## config.mk

```make
export PLATFORM = asap7
export DESIGN_NAME = ifu_prefetch_flat
export DESIGN_NICKNAME = d
export VERILOG_FILES = /design/src/rtl/ifu_pkg.sv /design/src/rtl/ifu_if.sv /design/src/rtl/ifu_fifo.sv /design/src/rtl/ifu_prefetch.sv /design/src/flat_wrapper.sv
export SDC_FILE = /design/constraint.sdc
export NUM_CORES = 1
export LEC_CHECK = 0
export BUFFER_PORTS_ARGS = -buffer_cell BUFx2_ASAP7_75t_R
export CORE_ASPECT_RATIO = 1.4
export CORE_MARGIN = 0.5
export CORE_UTILIZATION = 50
export CORNER = BC
export CTS_BUF_LIST = BUFx16f_ASAP7_75t_R
export DETAILED_ROUTE_END_ITERATION = 10
export GPL_TIMING_DRIVEN = 0
export PLACE_DENSITY = 0.74
export SYNTH_ARGS = -nofsm -noshare
export SYNTH_HDL_FRONTEND = slang
export SYNTH_SLANG_ARGS = --single-unit
```

## constraint.sdc

```tcl
# times in ps, capacitances in fF
create_clock -name clk -period 430 [get_ports clk]
set_input_delay 43 -clock clk [delete_from_list [all_inputs] [get_ports clk]]
set_output_delay 43 -clock clk [all_outputs]
set_load 0.5 [all_outputs]
```

## src/rtl/ifu_pkg.sv

```systemverilog
// ifu_pkg: shared encodings and defaults for the instruction fetch unit
package ifu_pkg;
    localparam logic [1:0] PCSEL_NONE   = 2'b00;
    localparam logic [1:0] PCSEL_BRANCH = 2'b01;
    localparam logic [1:0] PCSEL_JUMP   = 2'b10;
    localparam logic [1:0] PCSEL_JR     = 2'b11;
    localparam logic [31:0] DEFAULT_RESET_PC = 32'h0000_3000;
    typedef enum logic [1:0] {RUN, WAIT, DROP} state_t;
endpackage

```

## src/rtl/ifu_if.sv

```systemverilog
// ifu_if: instruction memory read port and decode handshake of the fetch unit
interface ifu_if #(parameter int XLEN = 32, parameter int IM_ADDR_W = 10);
    logic                 imem_req;
    logic [IM_ADDR_W-1:0] imem_addr;
    logic                 imem_rvalid;
    logic [XLEN-1:0]      imem_rdata;
    logic                 instr_valid;
    logic                 instr_ready;
    logic [XLEN-1:0]      instr;
    logic [XLEN-1:0]      instr_pc;
    modport master (output imem_req, imem_addr, instr_valid, instr, instr_pc,
                    input imem_rvalid, imem_rdata, instr_ready);
    modport slave  (input imem_req, imem_addr, instr_valid, instr, instr_pc,
                    output imem_rvalid, imem_rdata, instr_ready);
endinterface

```

## src/rtl/ifu_fifo.sv

```systemverilog
// ifu_fifo: power-of-two synchronous FIFO; flush wins over push
module ifu_fifo #(
    parameter int W = 64,
    parameter int DEPTH = 4,
    localparam int AW = $clog2(DEPTH),
    localparam int CW = $clog2(DEPTH + 1)
) (
    input  logic          clk,
    input  logic          reset,
    input  logic          push,
    input  logic          pop,
    input  logic          flush,
    input  logic [W-1:0]  din,
    output logic [CW-1:0] count,
    output logic [W-1:0]  head
);
    logic [W-1:0]  mem [DEPTH];
    logic [AW-1:0] rd, wr;
    always_ff @(posedge clk or negedge reset) begin
        if (!reset) begin
            rd <= '0;
            wr <= '0;
            count <= '0;
        end else if (flush) begin
            rd <= '0;
            wr <= '0;
            count <= '0;
        end else begin
            if (push) wr <= wr + 1'b1;
            if (pop) rd <= rd + 1'b1;
            count <= count + CW'(push) - CW'(pop);
        end
    end
    always_ff @(posedge clk)
        if (push && !flush) mem[wr] <= din;
    assign head = mem[rd];
endmodule

```

## src/rtl/ifu_prefetch.sv

```systemverilog
// ifu_prefetch: fetch PC owner, single-outstanding imem reader and prefetch queue
// feeding decode; redirects flush the queue and squash the in-flight read.
module ifu_prefetch import ifu_pkg::*; #(
    parameter int XLEN = 32,
    parameter logic [XLEN-1:0] RESET_PC = XLEN'(DEFAULT_RESET_PC),
    parameter int FQ_DEPTH = 4,
    parameter int IM_ADDR_W = 10
) (
    input  logic            clk,
    input  logic            reset,
    input  logic [1:0]      pc_select,
    input  logic            if_branch,
    input  logic [XLEN-1:0] bpc,
    input  logic [XLEN-1:0] jpc,
    input  logic [XLEN-1:0] rdata,
    ifu_if.master           bus
);
    localparam int CW = $clog2(FQ_DEPTH + 1);
    state_t            state;
    logic [XLEN-1:0]   fetch_pc, target;
    logic [CW-1:0]     count;
    logic [2*XLEN-1:0] head;
    logic              redirect, credit, issue, push, pop;
    always_comb begin
        redirect = pc_select != PCSEL_NONE && (pc_select != PCSEL_BRANCH || if_branch);
        target = (pc_select == PCSEL_JR ? rdata : pc_select == PCSEL_JUMP ? jpc : bpc) & ~XLEN'(3);
        // an outstanding read has already reserved one queue slot
        credit = count < (state == RUN ? CW'(FQ_DEPTH) : CW'(FQ_DEPTH - 1));
        issue = reset && !redirect && credit && (state == RUN || (state == WAIT && bus.imem_rvalid));
        push = state == WAIT && bus.imem_rvalid && !redirect;
        pop = bus.instr_valid && bus.instr_ready;
    end
    assign bus.imem_req = issue;
    assign bus.imem_addr = fetch_pc[IM_ADDR_W+1:2];
    assign bus.instr_valid = count != '0;
    assign {bus.instr_pc, bus.instr} = bus.instr_valid ? head : '0;
    always_ff @(posedge clk or negedge reset) begin
        if (!reset) begin
            state <= RUN;
            fetch_pc <= RESET_PC;
        end else begin
            fetch_pc <= redirect ? target : issue ? fetch_pc + XLEN'(4) : fetch_pc;
            if (redirect) state <= (state != RUN && !bus.imem_rvalid) ? DROP : RUN;
            else if (state == RUN) state <= issue ? WAIT : RUN;
            else if (bus.imem_rvalid) state <= issue ? WAIT : RUN;
        end
    end
    // fetch_pc moves only on issue or redirect, so while WAITing it is request PC + 4
    ifu_fifo #(.W(2 * XLEN), .DEPTH(FQ_DEPTH)) u_fifo (
        .clk(clk),
        .reset(reset),
        .push(push),
        .pop(pop),
        .flush(redirect),
        .din({fetch_pc - XLEN'(4), bus.imem_rdata}),
        .count(count),
        .head(head)
    );
endmodule

```

## src/flat_wrapper.sv

```systemverilog
// flat-port wrapper written by rule: the top's interface ports become plain ports
module ifu_prefetch_flat import ifu_pkg::*;
#(
    parameter int XLEN = 32,
    parameter logic [XLEN-1:0] RESET_PC = XLEN'(DEFAULT_RESET_PC),
    parameter int FQ_DEPTH = 4,
    parameter int IM_ADDR_W = 10
)
  (clk, reset, pc_select, if_branch, bpc, jpc, rdata, bus_imem_req, bus_imem_addr, bus_instr_valid, bus_instr, bus_instr_pc, bus_imem_rvalid, bus_imem_rdata, bus_instr_ready);
  ifu_if #(.XLEN(XLEN), .IM_ADDR_W(IM_ADDR_W)) bus_i ();
  input  logic clk;
  input  logic reset;
  input  logic [1:0] pc_select;
  input  logic if_branch;
  input  logic [XLEN-1:0] bpc;
  input  logic [XLEN-1:0] jpc;
  input  logic [XLEN-1:0] rdata;
  output wire logic [$bits(bus_i.imem_req)-1:0] bus_imem_req;
  output wire logic [$bits(bus_i.imem_addr)-1:0] bus_imem_addr;
  output wire logic [$bits(bus_i.instr_valid)-1:0] bus_instr_valid;
  output wire logic [$bits(bus_i.instr)-1:0] bus_instr;
  output wire logic [$bits(bus_i.instr_pc)-1:0] bus_instr_pc;
  input wire logic [$bits(bus_i.imem_rvalid)-1:0] bus_imem_rvalid;
  input wire logic [$bits(bus_i.imem_rdata)-1:0] bus_imem_rdata;
  input wire logic [$bits(bus_i.instr_ready)-1:0] bus_instr_ready;
  assign bus_imem_req = bus_i.imem_req;
  assign bus_imem_addr = bus_i.imem_addr;
  assign bus_instr_valid = bus_i.instr_valid;
  assign bus_instr = bus_i.instr;
  assign bus_instr_pc = bus_i.instr_pc;
  assign bus_i.imem_rvalid = bus_imem_rvalid;
  assign bus_i.imem_rdata = bus_imem_rdata;
  assign bus_i.instr_ready = bus_instr_ready;
  ifu_prefetch #(.XLEN(XLEN), .RESET_PC(RESET_PC), .FQ_DEPTH(FQ_DEPTH), .IM_ADDR_W(IM_ADDR_W)) u_core (.clk(clk), .reset(reset), .pc_select(pc_select), .if_branch(if_branch), .bpc(bpc), .jpc(jpc), .rdata(rdata), .bus(bus_i));
endmodule
```

Word-level counts from Yosys, hierarchy flattened

Memory sizes are Yosys's and may differ from the RTL's.
Cells that the tools add are included.
Widths: inputs -> output; s select.

Bits in writable memories: 256
Bits in registers: 41
Input port bits: 135
Output and inout port bits: 76
Word-level logic and storage cells: 56
Memories: 1

Add/subtract/negate cells: 6
Equal/unequal tests: 4
Reduce and logical (&&, ||, !) cells: 21
Order comparisons: 1
Mux-type cells: 18

Memory list:

| name              | depth | bits a word | rd ports | clocked after Yosys merged registers in | write ports | line           | source |
|---|---|---|---|---|---|---|---|
| u_core.u_fifo.mem | 4     | 64          | 1        | 0                                       | 1           | ifu_fifo.sv:17 | `logic [W-1:0] mem [DEPTH];` |

Operators by type and width:

| operator              | number |
|---|---|
| $mux 32               | 4 |
| $mux 64               | 1 |
| $add 32x3->32 const B | 1 |
| $sub 32x3->32 const B | 1 |
| $mux 2                | 8 |
| $reduce_bool 2->1     | 5 |
| $logic_and 1x1->1     | 9 |
| $mux 3                | 2 |
| $reduce_bool 3->1     | 2 |
| $add 2x1->2 const B   | 2 |
| $eq 2x2->1 const B    | 2 |
| $add 3x1->3           | 1 |
| $lt 3x3->1            | 1 |
| $mux 1                | 3 |
| $sub 3x1->3           | 1 |
| $eq 2x1->1 const B    | 1 |
| $logic_not 1->1       | 2 |
| $logic_not 2->1       | 1 |
| $logic_or 1x1->1      | 2 |
| $ne 2x1->1 const B    | 1 |

Longest topological paths before layout

Gate-level depths: netlist (run 1).

Depth after elaboration: 11
Gate-level depth with buffers: 9

By module

A second synthesis (run 1) with hierarchy kept.

Cell total of the unflattened synthesis: 2064
Area total of the unflattened synthesis: 246.679 µm²

Modules (own cells, without submodules):

| module       | seq. area each (µm²) | cells an instance | area an instance (µm²) | instances |
|---|---|---|---|---|
| ifu_fifo     | 77.303               | 1539              | 186.814                | 1 |
| ifu_prefetch | 12.131               | 525               | 59.865                 | 1 |

Worst setup path after synthesis (run 1)

Ideal clock, no wire load.

Kind: register -> register
Start: reg u_core.fetch_pc[3]
End: reg u_core.fetch_pc[25]
Period minus slack after synthesis: 271.7 ps
Library setup time: 14.7 ps
Arrival: 257.0 ps
Buffers on the path: 1
Slack: 158.3 ps
Cell stages (with the launch flop): 8
Required time: 415.3 ps
Cells stage by stage: DFFASRHQNx1 > OR4x1 > OR5x1 > OR4x1 > BUFx6f > OR4x1 > XOR2x2 > OA21x2

Cells in the longest elaborated chain, start to end: 3

RTL lines:

| element                  | line               | source |
|---|---|---|
| start: declaration       | ifu_prefetch.sv:20 | `logic [XLEN-1:0] fetch_pc, target;` |
| start signal: assignment | ifu_prefetch.sv:42 | `fetch_pc <= redirect ? target : issue ? fetch_pc + XLEN'(4) : fetch_pc;` |
| $add 32x3->32            | ifu_prefetch.sv:42 |  |
| $mux 32 (2 in series)    | ifu_prefetch.sv:42 |  |

Every way passes these cells. The select of a mux whose other input is x is not followed.
A chain may end at the register's enable or synchronous reset.

Final worst setup path (run 1)

Start: in reset
End: out bus_imem_req

Cells in the longest elaborated chain, start to end: 3

RTL lines:

| element                         | line               | source |
|---|---|---|
| start: declaration              | flat_wrapper.sv:12 | `input logic reset;` |
| $logic_and 1x1->1 (3 in series) | ifu_prefetch.sv:29 | `issue = reset && !redirect && credit && (state == RUN \|\| (state == WAIT && bus.imem_rvalid));` |
| end: declaration                | flat_wrapper.sv:18 | `output wire logic [$bits(bus_i.imem_req)-1:0] bus_imem_req;` |

Every way passes these cells.

==> impl_metrics.env, run 1 <==
export IMPL_end_kind="output pin"
export IMPL_ys_seq_area_frac=0.407
export IMPL_final_layout_size_suffix_gt1_frac=0.425
export IMPL_wl_m3_microns=2670
export IMPL_netlist_area_sq_um=214
export IMPL_dp_slack_ps=125
export IMPL_multi_input_area_sq_um=110
export IMPL_status="finished, final reports clean"
export IMPL_cp_max_fo=40
export IMPL_cap_violations=0
export IMPL_ioPinCount=211
export IMPL_max_stage_delay_ps=47
export IMPL_grt_pass1_vias=14859
export IMPL_p_leak_nw=163
export IMPL_power_density_nw_per_um2=14300
export IMPL_synthToLayoutAreaGrowth_pct=13.5
export IMPL_cp_cell_sequence="BUFx2 > AND3x1 > OAI21x1 > OR2x2 > INVx1 > BUFx2 > BUFx2"
export IMPL_post_cts_setup_buffer_count=0
export IMPL_cts_tree="built"
export IMPL_antenna_cells=0
export IMPL_drv_slew=0
export IMPL_wl_per_cell_microns=2.30
export IMPL_rsz0062_at_grt="false"
export IMPL_critPathArrivalTime_ps=264
export IMPL_rr_worst_depth=7
export IMPL_grt_overflow_total=0
export IMPL_cp_slowest_cell="BUFx2"
export IMPL_avgSynthCellArea_sq_um=0.127
export IMPL_fmax_mhz=3260
export IMPL_core_sq_um=424
export IMPL_ys_types=34
export IMPL_grt_pass1_wl_microns=7620
export IMPL_crit_path_frequent_cell="BUFx2"
export IMPL_insertion_delay_ps=59
export IMPL_critPathRequiredTime_ps=387
export IMPL_fin_nets=2096
export IMPL_worstMarginPinSlew_ps=164
export IMPL_hold_viol=0
export IMPL_setup_violations=0
export IMPL_synth_seq_cells=287
export IMPL_detail_route_antenna_nets=0
export IMPL_r2r_end="u_core.fetch_pc[25]$_DFFE_PN0P_"
export IMPL_slew_headroom=0.487
export IMPL_die_y_microns=25.5
export IMPL_num_vias=15828
export IMPL_tns_ps=0
export IMPL_finalWorstSetupSlack_ps=123
export IMPL_fillerInstances=2279
export IMPL_initial_core_util=0.505
export IMPL_layout_common_cells="BUFx2, AO21x1, DFFHQNx1"
export IMPL_die_area_sq_um=471
export IMPL_cp_start_kind="primary input"
export IMPL_r2r_slack_ps=131
export IMPL_routed_wl_microns=4950
export IMPL_m2_length_microns=1750
export IMPL_wl_m4_microns=436
export IMPL_clkTransAtPathRegs_ps=15
export IMPL_cts_made_buffers=16
export IMPL_cts_sink_count=287
export IMPL_period_share=0.714
export IMPL_first_pass_iters=4
export IMPL_cts_root_buf="BUFx16f"
export IMPL_drc=0
export IMPL_gp_congestion=0.572
export IMPL_setup_worst_path_class="primary input to output pin"
export IMPL_track_usage=0.126
export IMPL_drt_iter0_markers=358
export IMPL_period_needed_ps=307
export IMPL_grt_max_degree=41
export IMPL_clock_skew_ps=8.32
export IMPL_clockBufferDepth=3
export IMPL_dp_hpwl_microns=3610
export IMPL_hp_class="primary input to async pin"
export IMPL_die_w_microns=18.5
export IMPL_fp_row_count=90
export IMPL_cts_max_level=1
export IMPL_avgViaCountPerCell=7.36
export IMPL_synth_cells=1693
export IMPL_layout_commonest_cell="BUFx2"
export IMPL_cp_top_family="buffers and inverters"
export IMPL_register_area_sq_um=87.1
export IMPL_path_buf_inv=4
export IMPL_numPortBuffers=201
export IMPL_hold_ws_ps=0.316
export IMPL_yosysWarnings=1
export IMPL_timing_rr_start="u_core.fetch_pc[3]$_DFFE_PN0P_"
export IMPL_ir_worst_vdd_uv=4850
-- area by class of cell --
class                           count  share of cell area
Tie cell                           41             0.00737
Clock inverter                      9             0.00246
Clock buffer                       19              0.0251
Multi-Input combinational cell   1103               0.450
Timing Repair Buffer              210              0.0629
Buffer                            147              0.0444
Tap cell                          180              0.0216
Inverter                          154              0.0277
Sequential cell                   287               0.358
-- metrics by stage --
stage,power [mW],area [sq um],utilization,cells
floorplan,2.44,216,-,1732
global placement,2.73,236,0.556,2113
detailed placement,2.74,236,0.556,2113
CTS,3.50,243,0.574,2149
global route,3.58,243,0.574,2150
finish,3.49,243,0.574,2150
-- flip-flops by register name, indices dropped and copies added, names as in the netlist --
| name | count |
|---|---|
| u_core.state | 2 |
| u_core.u_fifo.rd | 2 |
| u_core.u_fifo.mem | 248 |
| u_core.u_fifo.count | 3 |
| u_core.u_fifo.wr | 2 |
| u_core.fetch_pc | 30 |
-- how the worst max path moves through the flow --
| stage | startpoint | endpoint | slack, ps | depth (start not counted) |
|---|---|---|---|---|
| final | reset | bus_imem_req | 123 | 7 |
| after detailed placement | reset | u_core.fetch_pc[23]$_DFFE_PN0P_ | 125 | 8 |
| after floorplan | u_core.fetch_pc[3]$_DFFE_PN0P_ | u_core.fetch_pc[25]$_DFFE_PN0P_ | 158 | 7 |
| after CTS | reset | bus_imem_req | 129 | 7 |
| after global routing | reset | bus_imem_req | 117 | 7 |
| after global placement | reset | u_core.fetch_pc[23]$_DFFE_PN0P_ | 125 | 8 |
-- synthesized netlist by cell type --
| cell | number | area [sq um] |
|---|---|---|
| TIEHIx1 | 1 | 0.0437 |
| AO222x2 | 5 | 0.875 |
| OR4x1 | 15 | 1.53 |
| AOI21x1 | 7 | 0.816 |
| OAI21x1 | 4 | 0.467 |
| AO22x1 | 4 | 0.525 |
| OA21x2 | 84 | 8.57 |
| XOR2x2 | 9 | 1.44 |
| INVx1 | 154 | 6.74 |
| AO221x1 | 2 | 0.292 |
| BUFx2 | 145 | 10.6 |
| DFFHQNx1 | 248 | 72.3 |
| TIELOx1 | 1 | 0.0437 |
| OA22x2 | 26 | 3.79 |
| OA211x2 | 134 | 15.6 |
| AND4x1 | 9 | 0.919 |
| OR2x2 | 8 | 0.700 |
| BUFx6f | 1 | 0.146 |
| AND3x1 | 24 | 2.10 |
| FAx1 | 1 | 0.204 |
| XNOR2x2 | 42 | 6.74 |
| OR5x1 | 3 | 0.350 |
| NOR2x1 | 133 | 11.6 |
| OAI22x1 | 8 | 1.17 |
| AND5x1 | 5 | 0.583 |
| OR3x1 | 27 | 2.36 |
| AND2x2 | 144 | 12.6 |
| BUFx3 | 1 | 0.0875 |
| AOI22x1 | 2 | 0.292 |
| NAND3x1 | 2 | 0.321 |
| NAND2x1 | 138 | 12.1 |
| DFFASRHQNx1 | 39 | 14.8 |
| OA222x2 | 2 | 0.350 |
| AO21x1 | 265 | 23.2 |
-- worst reg2reg max path, stage delays in order, from the launching register on --
cell,delay (ps)
DFFASRHQNx1,59
OR4x1,41
OR5x1,49
OR4x1,43
BUFx6f,23
OR4x1,29
XOR2x2,25
OA21x2,15
-- logic make-up (layout without fill, tap and decap cells) --
family | Yosys count | in the layout | synth area share
compound gates | 543 | 543 | 0.261
simple gates | 508 | 508 | 0.211
buf+inv | 301 | 539 | 0.0819
flops | 287 | 287 | 0.407
xor+xnor | 51 | 51 | 0.0382
other cells | 2 | 41 | 0.000408
fa+ha+maj | 1 | 1 | 0.000953
-- per-layer routing --
layer  GRT usage  part of all wire  up-vias
M1             -                 -     6142
M2         0.273              0.35     8701
M3         0.291              0.54      898
M4        0.0195             0.088       85
M5        0.0196             0.018        2
M6             0           0.00081        0
M7             0                 0        -
-- where the power goes --
part / total (mW) / internal (mW) / switching [mW] / leakage, nW
registers: 1.41 / 1.27 / 0.140 / 42.1
logic: 1.30 / 0.743 / 0.556 / 115
clock network: 0.780 / 0.412 / 0.368 / 6.57
total: 3.49 / 2.43 / 1.06 / 163
-- what timing repair did --
| action | 4_1_cts | 5_1_grt |
|---|---|---|
| resized for setup | 0 | 0 |
| endpoints found under the hold margin | 10 | 1 |
| hold buffers | 8 | 1 |
| setup endpoints to repair | 0 | 0 |
No activity file was read; power rests on OpenSTA's default activity.
==> run 2: changes to the inputs <==
Clock period 430 ps to 290 ps, I/O delays scaled along.
==> impl_metrics.env, run 2 (synthesis gave the netlist of run 1 again) <==
export IMPL_cts_max_level=1
export IMPL_grt_overflow_total=0
export IMPL_detail_route_antenna_nets=0
export IMPL_first_pass_iters=4
export IMPL_wl_per_cell_microns=2.26
export IMPL_cts_root_buf="BUFx16f"
export IMPL_cts_tree="built"
export IMPL_grt_max_degree=41
export IMPL_rsz0062_at_grt="false"
export IMPL_period_needed_ps=282
export IMPL_p_leak_nw=167
export IMPL_cap_violations=0
export IMPL_numPortBuffers=201
export IMPL_drc=0
export IMPL_multi_input_area_sq_um=110
export IMPL_clockBufferDepth=3
export IMPL_ioPinCount=211
export IMPL_grt_pass1_vias=15244
export IMPL_cp_slowest_cell="DFFASRHQNx1"
export IMPL_avgViaCountPerCell=7.24
export IMPL_end_kind="output pin"
export IMPL_max_stage_delay_ps=39
export IMPL_finalWorstSetupSlack_ps=8.40
export IMPL_fin_nets=2178
export IMPL_totalPowerFinal_mw=5.21
export IMPL_antenna_cells=0
export IMPL_layout_common_cells="BUFx2, AO21x1, DFFHQNx1"
export IMPL_clkTransAtPathRegs_ps=14
export IMPL_die_area_sq_um=471
export IMPL_drt_iter0_markers=363
export IMPL_dp_slack_ps=-1.83
export IMPL_tns_ps=0
export IMPL_gp_congestion=0.572
export IMPL_clock_skew_ps=6.46
export IMPL_post_route_util=0.588
export IMPL_status="finished, violations left"
export IMPL_path_buf_inv=4
export IMPL_critPathRequiredTime_ps=261
export IMPL_ir_worst_vdd_uv=7170
export IMPL_core_sq_um=424
export IMPL_critPathArrivalTime_ps=253
export IMPL_synthToLayoutAreaGrowth_pct=16.3
export IMPL_power_density_nw_per_um2=20900
export IMPL_largest_reg_flops=248
export IMPL_fp_row_count=90
export IMPL_worstMarginPinSlew_ps=145
export IMPL_routed_wl_microns=5050
export IMPL_cp_top_family="buffers and inverters"
export IMPL_slew_headroom=0.547
export IMPL_cp_cell_sequence="BUFx2 > BUFx2 > BUFx2 > NAND2x1 > OA211x2 > OA21x2 > BUFx2"
export IMPL_grt_pass1_wl_microns=7790
export IMPL_drv_slew=0
export IMPL_num_vias=16168
export IMPL_top_regs="u_core.u_fifo.mem x248, u_core.fetch_pc x30, u_core.u_fifo.count x3"
export IMPL_cts_made_buffers=16
export IMPL_cts_sink_count=287
export IMPL_setup_violations=0
export IMPL_fmax_mhz=3550
export IMPL_wl_m4_microns=465
export IMPL_fillerInstances=2257
export IMPL_period_share=0.971
export IMPL_dp_hpwl_microns=3610
export IMPL_cp_max_fo=10
export IMPL_wl_m3_microns=2730
export IMPL_insertion_delay_ps=57
export IMPL_hold_ws_ps=-1.04
export IMPL_layout_commonest_cell="BUFx2"
export IMPL_top_register="u_core.u_fifo.mem"
export IMPL_register_area_sq_um=87.1
export IMPL_track_usage=0.128
export IMPL_cp_start_kind="register"
export IMPL_die_w_microns=18.5
export IMPL_initial_core_util=0.505
export IMPL_final_layout_size_suffix_gt1_frac=0.448
export IMPL_crit_path_frequent_cell="BUFx2"
export IMPL_hp_class="primary input to async pin"
export IMPL_m2_length_microns=1760
export IMPL_violations="hold timing"
export IMPL_die_y_microns=25.5
export IMPL_setup_worst_path_class="register to output pin"
export IMPL_hold_viol=1
==> run 2: cell types whose count changed in the layout (fill, tap and decap cells not counted) <==
cell and delta:
BUFx2 +78, BUFx3 +4
==> run 2: layout make-up <==
class,count,area share
plain buffers,147,0.0434
clock buffers,19,0.0245
clock inverters,9,0.00240
inverters,154,0.0270
multi-input cells,1103,0.439
flip-flops and latches,287,0.349
well taps,180,0.0211
tie cells,41,0.00720
repair buffers,292,0.0856
==> run 2: worst paths after layout <==
check	slack, ps	depth (start not counted)	startpoint	end
worst min register to register	45	2	u_core.u_fifo.mem[1][25]$_DFFE_PP_	u_core.u_fifo.mem[1][25]$_DFFE_PP_
min in group clk	2	3	bus_imem_rdata[7]	u_core.u_fifo.mem[0][7]$_DFFE_PP_
worst max-delay path	8	7	u_core.u_fifo.rd[0]$_DFFE_PN0P_	bus_instr_pc[17]
worst max register to register	9	7	u_core.fetch_pc[2]$_DFFE_PN0P_	u_core.fetch_pc[25]$_DFFE_PN0P_
max in group asynchronous	227	2	reset	u_core.fetch_pc[13]$_DFFE_PN1P_
worst min-delay path	-1	2	reset	u_core.fetch_pc[22]$_DFFE_PN0P_
==> run 2: power by group <==
| group | switching, mW | internal, mW | total (mW) | leakage (nW) |
|---|---|---|---|---|
| clock network | 0.545 | 0.610 | 1.16 | 6.57 |
| logic | 0.838 | 1.12 | 1.96 | 118 |
| registers | 0.202 | 1.89 | 2.09 | 42.1 |
==> run 2: per-stage QoR <==
step	instance area, sq um	instances
finish	249	2232
detailed placement	236	2113
floorplan	216	1732
global route	249	2232
CTS	249	2228
global placement	236	2113
==> run 2: worst reg2reg max path: cells and delay by family (launching register included) <==
| family | cells | stage delay (ps) |
|---|---|---|
| buffers and inverters | 1 | 23 |
| AOI/OAI and AO/OA | 1 | 15 |
| and+or+nand+nor | 4 | 156 |
| DFF | 1 | 46 |
| xor gates and xnor gates | 1 | 25 |
==> run 2: per-layer routing <==
metal  GRT usage  up-vias  part of all wire
M1             -     6306                 -
M2         0.278     8848              0.35
M3         0.297      923              0.54
M4        0.0195       91             0.092
M5        0.0206        0             0.018
M6             0        0                 0
M7             0        -                 0
==> run 2: repair_timing <==
action / in CTS / in global routing
gates resized for setup: 0 / 1
hold buffers: 84 / 5
endpoints found under the hold margin: 136 / 11
endpoints found under the setup margin: 2 / 3
setup buffers: 3 / 0
==> run 3: changes to the inputs <==
Settings changed: CORE_MARGIN 0.5 to 3.
==> impl_metrics.env, run 3 (synthesis gave the netlist of run 1 again) <==
export IMPL_busiest_layer="M3"
export IMPL_drc=0
export IMPL_cts_sink_count=287
export IMPL_period_needed_ps=286
export IMPL_critPathRequiredTime_ps=340
export IMPL_period_share=0.986
export IMPL_multi_input_area_sq_um=110
export IMPL_setup_violations=0
export IMPL_grt_use_m4=0.0492
export IMPL_p_clk_frac=0.213
export IMPL_place_inst=2111
export IMPL_detail_route_antenna_nets=0
export IMPL_use_m3=0.192
export IMPL_end_kind="register"
export IMPL_fp_row_count=89
export IMPL_critPathArrivalTime_ps=336
export IMPL_status="finished, final reports clean"
export IMPL_instances_no_fill=2235
export IMPL_ioPinCount=211
export IMPL_cap_violations=0
export IMPL_worstMarginPinSlew_ps=104
export IMPL_routed_wl_microns=5590
export IMPL_synthToLayoutAreaGrowth_pct=16.4
export IMPL_cp_start_kind="register"
export IMPL_totalPowerFinal_mw=5.17
export IMPL_dp_hpwl_microns=4120
export IMPL_gp_congestion=0.572
export IMPL_rr_worst_depth=8
export IMPL_cp_max_fo=10
export IMPL_fin_nets=2183
export IMPL_layout_commonest_cell="BUFx2"
export IMPL_post_route_util=0.595
export IMPL_fin_area_sq_um=249
export IMPL_die_area_sq_um=716
export IMPL_initial_core_util=0.511
export IMPL_switching_power_mw=1.61
export IMPL_seqPwrFrac=0.403
export IMPL_cts_root_buf="BUFx16f"
export IMPL_finalWorstSetupSlack_ps=4.12
export IMPL_numPortBuffers=201
export IMPL_cts_made_buffers=16
export IMPL_place_area_sq_um=236
export IMPL_slew_headroom=0.674
export IMPL_rsz0062_at_grt="true"
export IMPL_largest_reg_flops=248
export IMPL_post_cts_resized=0
export IMPL_first_pass_iters=4
export IMPL_power_density_nw_per_um2=20700
export IMPL_netSwitchingFraction=0.311
export IMPL_holdPathStages=3
export IMPL_grt_pass1_vias=15074
export IMPL_die_y_microns=30.5
export IMPL_hp_class="primary input to register"
export IMPL_fmax_mhz=3500
export IMPL_avgViaCountPerCell=7.27
export IMPL_top_regs="u_core.u_fifo.mem x248, u_core.fetch_pc x30, u_core.u_fifo.count x3"
export IMPL_drt_iter0_markers=406
export IMPL_dp_slack_ps=-1.52
export IMPL_hold_viol=0
export IMPL_ir_worst_vdd_uv=7370
export IMPL_layout_common_cells="BUFx2, AO21x1, DFFHQNx1"
export IMPL_num_vias=16241
export IMPL_final_layout_size_suffix_gt1_frac=0.448
export IMPL_p_leak_nw=167
export IMPL_setup_worst_path_class="register to register"
export IMPL_p_comb_frac=0.384
export IMPL_cts_max_level=1
export IMPL_insertion_delay_ps=57
export IMPL_fillerInstances=2283
export IMPL_grtUsagem2=0.175
export IMPL_antenna_cells=0
export IMPL_top_register="u_core.u_fifo.mem"
export IMPL_tns_ps=0
export IMPL_grt_max_degree=41
export IMPL_cell_internal_pwr_mw=3.56
export IMPL_clkTransAtPathRegs_ps=19
export IMPL_core_sq_um=419
export IMPL_cts_tree="built"
export IMPL_grt_overflow_total=0
export IMPL_wl_per_cell_microns=2.50
export IMPL_drv_slew=0
export IMPL_clockBufferDepth=3
export IMPL_register_area_sq_um=87.1
export IMPL_die_w_microns=23.5
export IMPL_clock_skew_ps=7.29
export IMPL_hold_ws_ps=2.68
export IMPL_track_usage=0.0899
export IMPL_grt_pass1_wl_microns=8340
-- run 3: cell type report --
cell class,count,share of cell area
plain buffers,147,0.0433
clock buffers,17,0.0219
clock inverters,11,0.00404
flip-flops and latches,287,0.349
repair buffers,297,0.0870
inverters,154,0.0270
well taps,178,0.0208
multi-input cells,1103,0.439
tie cells,41,0.00719
-- run 3: repair_timing --
| item | CTS | global route |
|---|---|---|
| endpoints found under the setup margin | 2 | 12 |
| gates cloned | 0 | 0 |
| setup buffers | 3 | 0 |
| hold buffers | 87 | 7 |
| endpoints found under the hold margin | 156 | 16 |
| pin swaps | 0 | 0 |
-- run 3: power groups by stage --
stage / registers (mW) / logic, mW / clock network (mW)
2_1_floorplan: 2.12 / 1.49 / 0
3_3_place_gp: 2.14 / 1.94 / 0
3_5_place_dp: 2.14 / 1.95 / 0
4_1_cts: 2.09 / 2.00 / 1.11
5_1_grt: 2.10 / 2.08 / 1.15
6_report: 2.09 / 1.98 / 1.10
-- run 3: worst max-delay path, cell delays in order (launching register included) --
cell	delay (ps)
DFFASRHQNx1	45
BUFx2	28
AND5x1	38
AND5x1	40
BUFx3	24
AND3x1	28
AND4x1	26
XNOR2x2	30
AO21x1	16
-- run 3: path summary, 6_finish.rpt --
| path | startpoint | to | slack (ps) |
|---|---|---|---|
| max reg2reg | u_core.fetch_pc[2]$_DFFE_PN0P_ | u_core.u_fifo.mem[0][56]$_DFFE_PP_ | 4 |
| min | bus_imem_rdata[15] | u_core.u_fifo.mem[0][15]$_DFFE_PP_ | 3 |
| max | u_core.fetch_pc[2]$_DFFE_PN0P_ | u_core.u_fifo.mem[0][56]$_DFFE_PP_ | 4 |
| max in group asynchronous | reset | u_core.fetch_pc[24]$_DFFE_PN0P_ | 227 |
| min in group asynchronous | reset | u_core.fetch_pc[10]$_DFFE_PN0P_ | 11 |
| min reg2reg | u_core.u_fifo.mem[3][19]$_DFFE_PP_ | u_core.u_fifo.mem[3][19]$_DFFE_PP_ | 45 |
-- run 3: metal layers --
metal	vias up	part of all wire	wire length, microns
M4	109	0.14	803
M5	0	0.028	156
M3	953	0.50	2780
M2	8863	0.33	1850
M6	0	0	0
M1	6316	-	-
M7	-	0	0
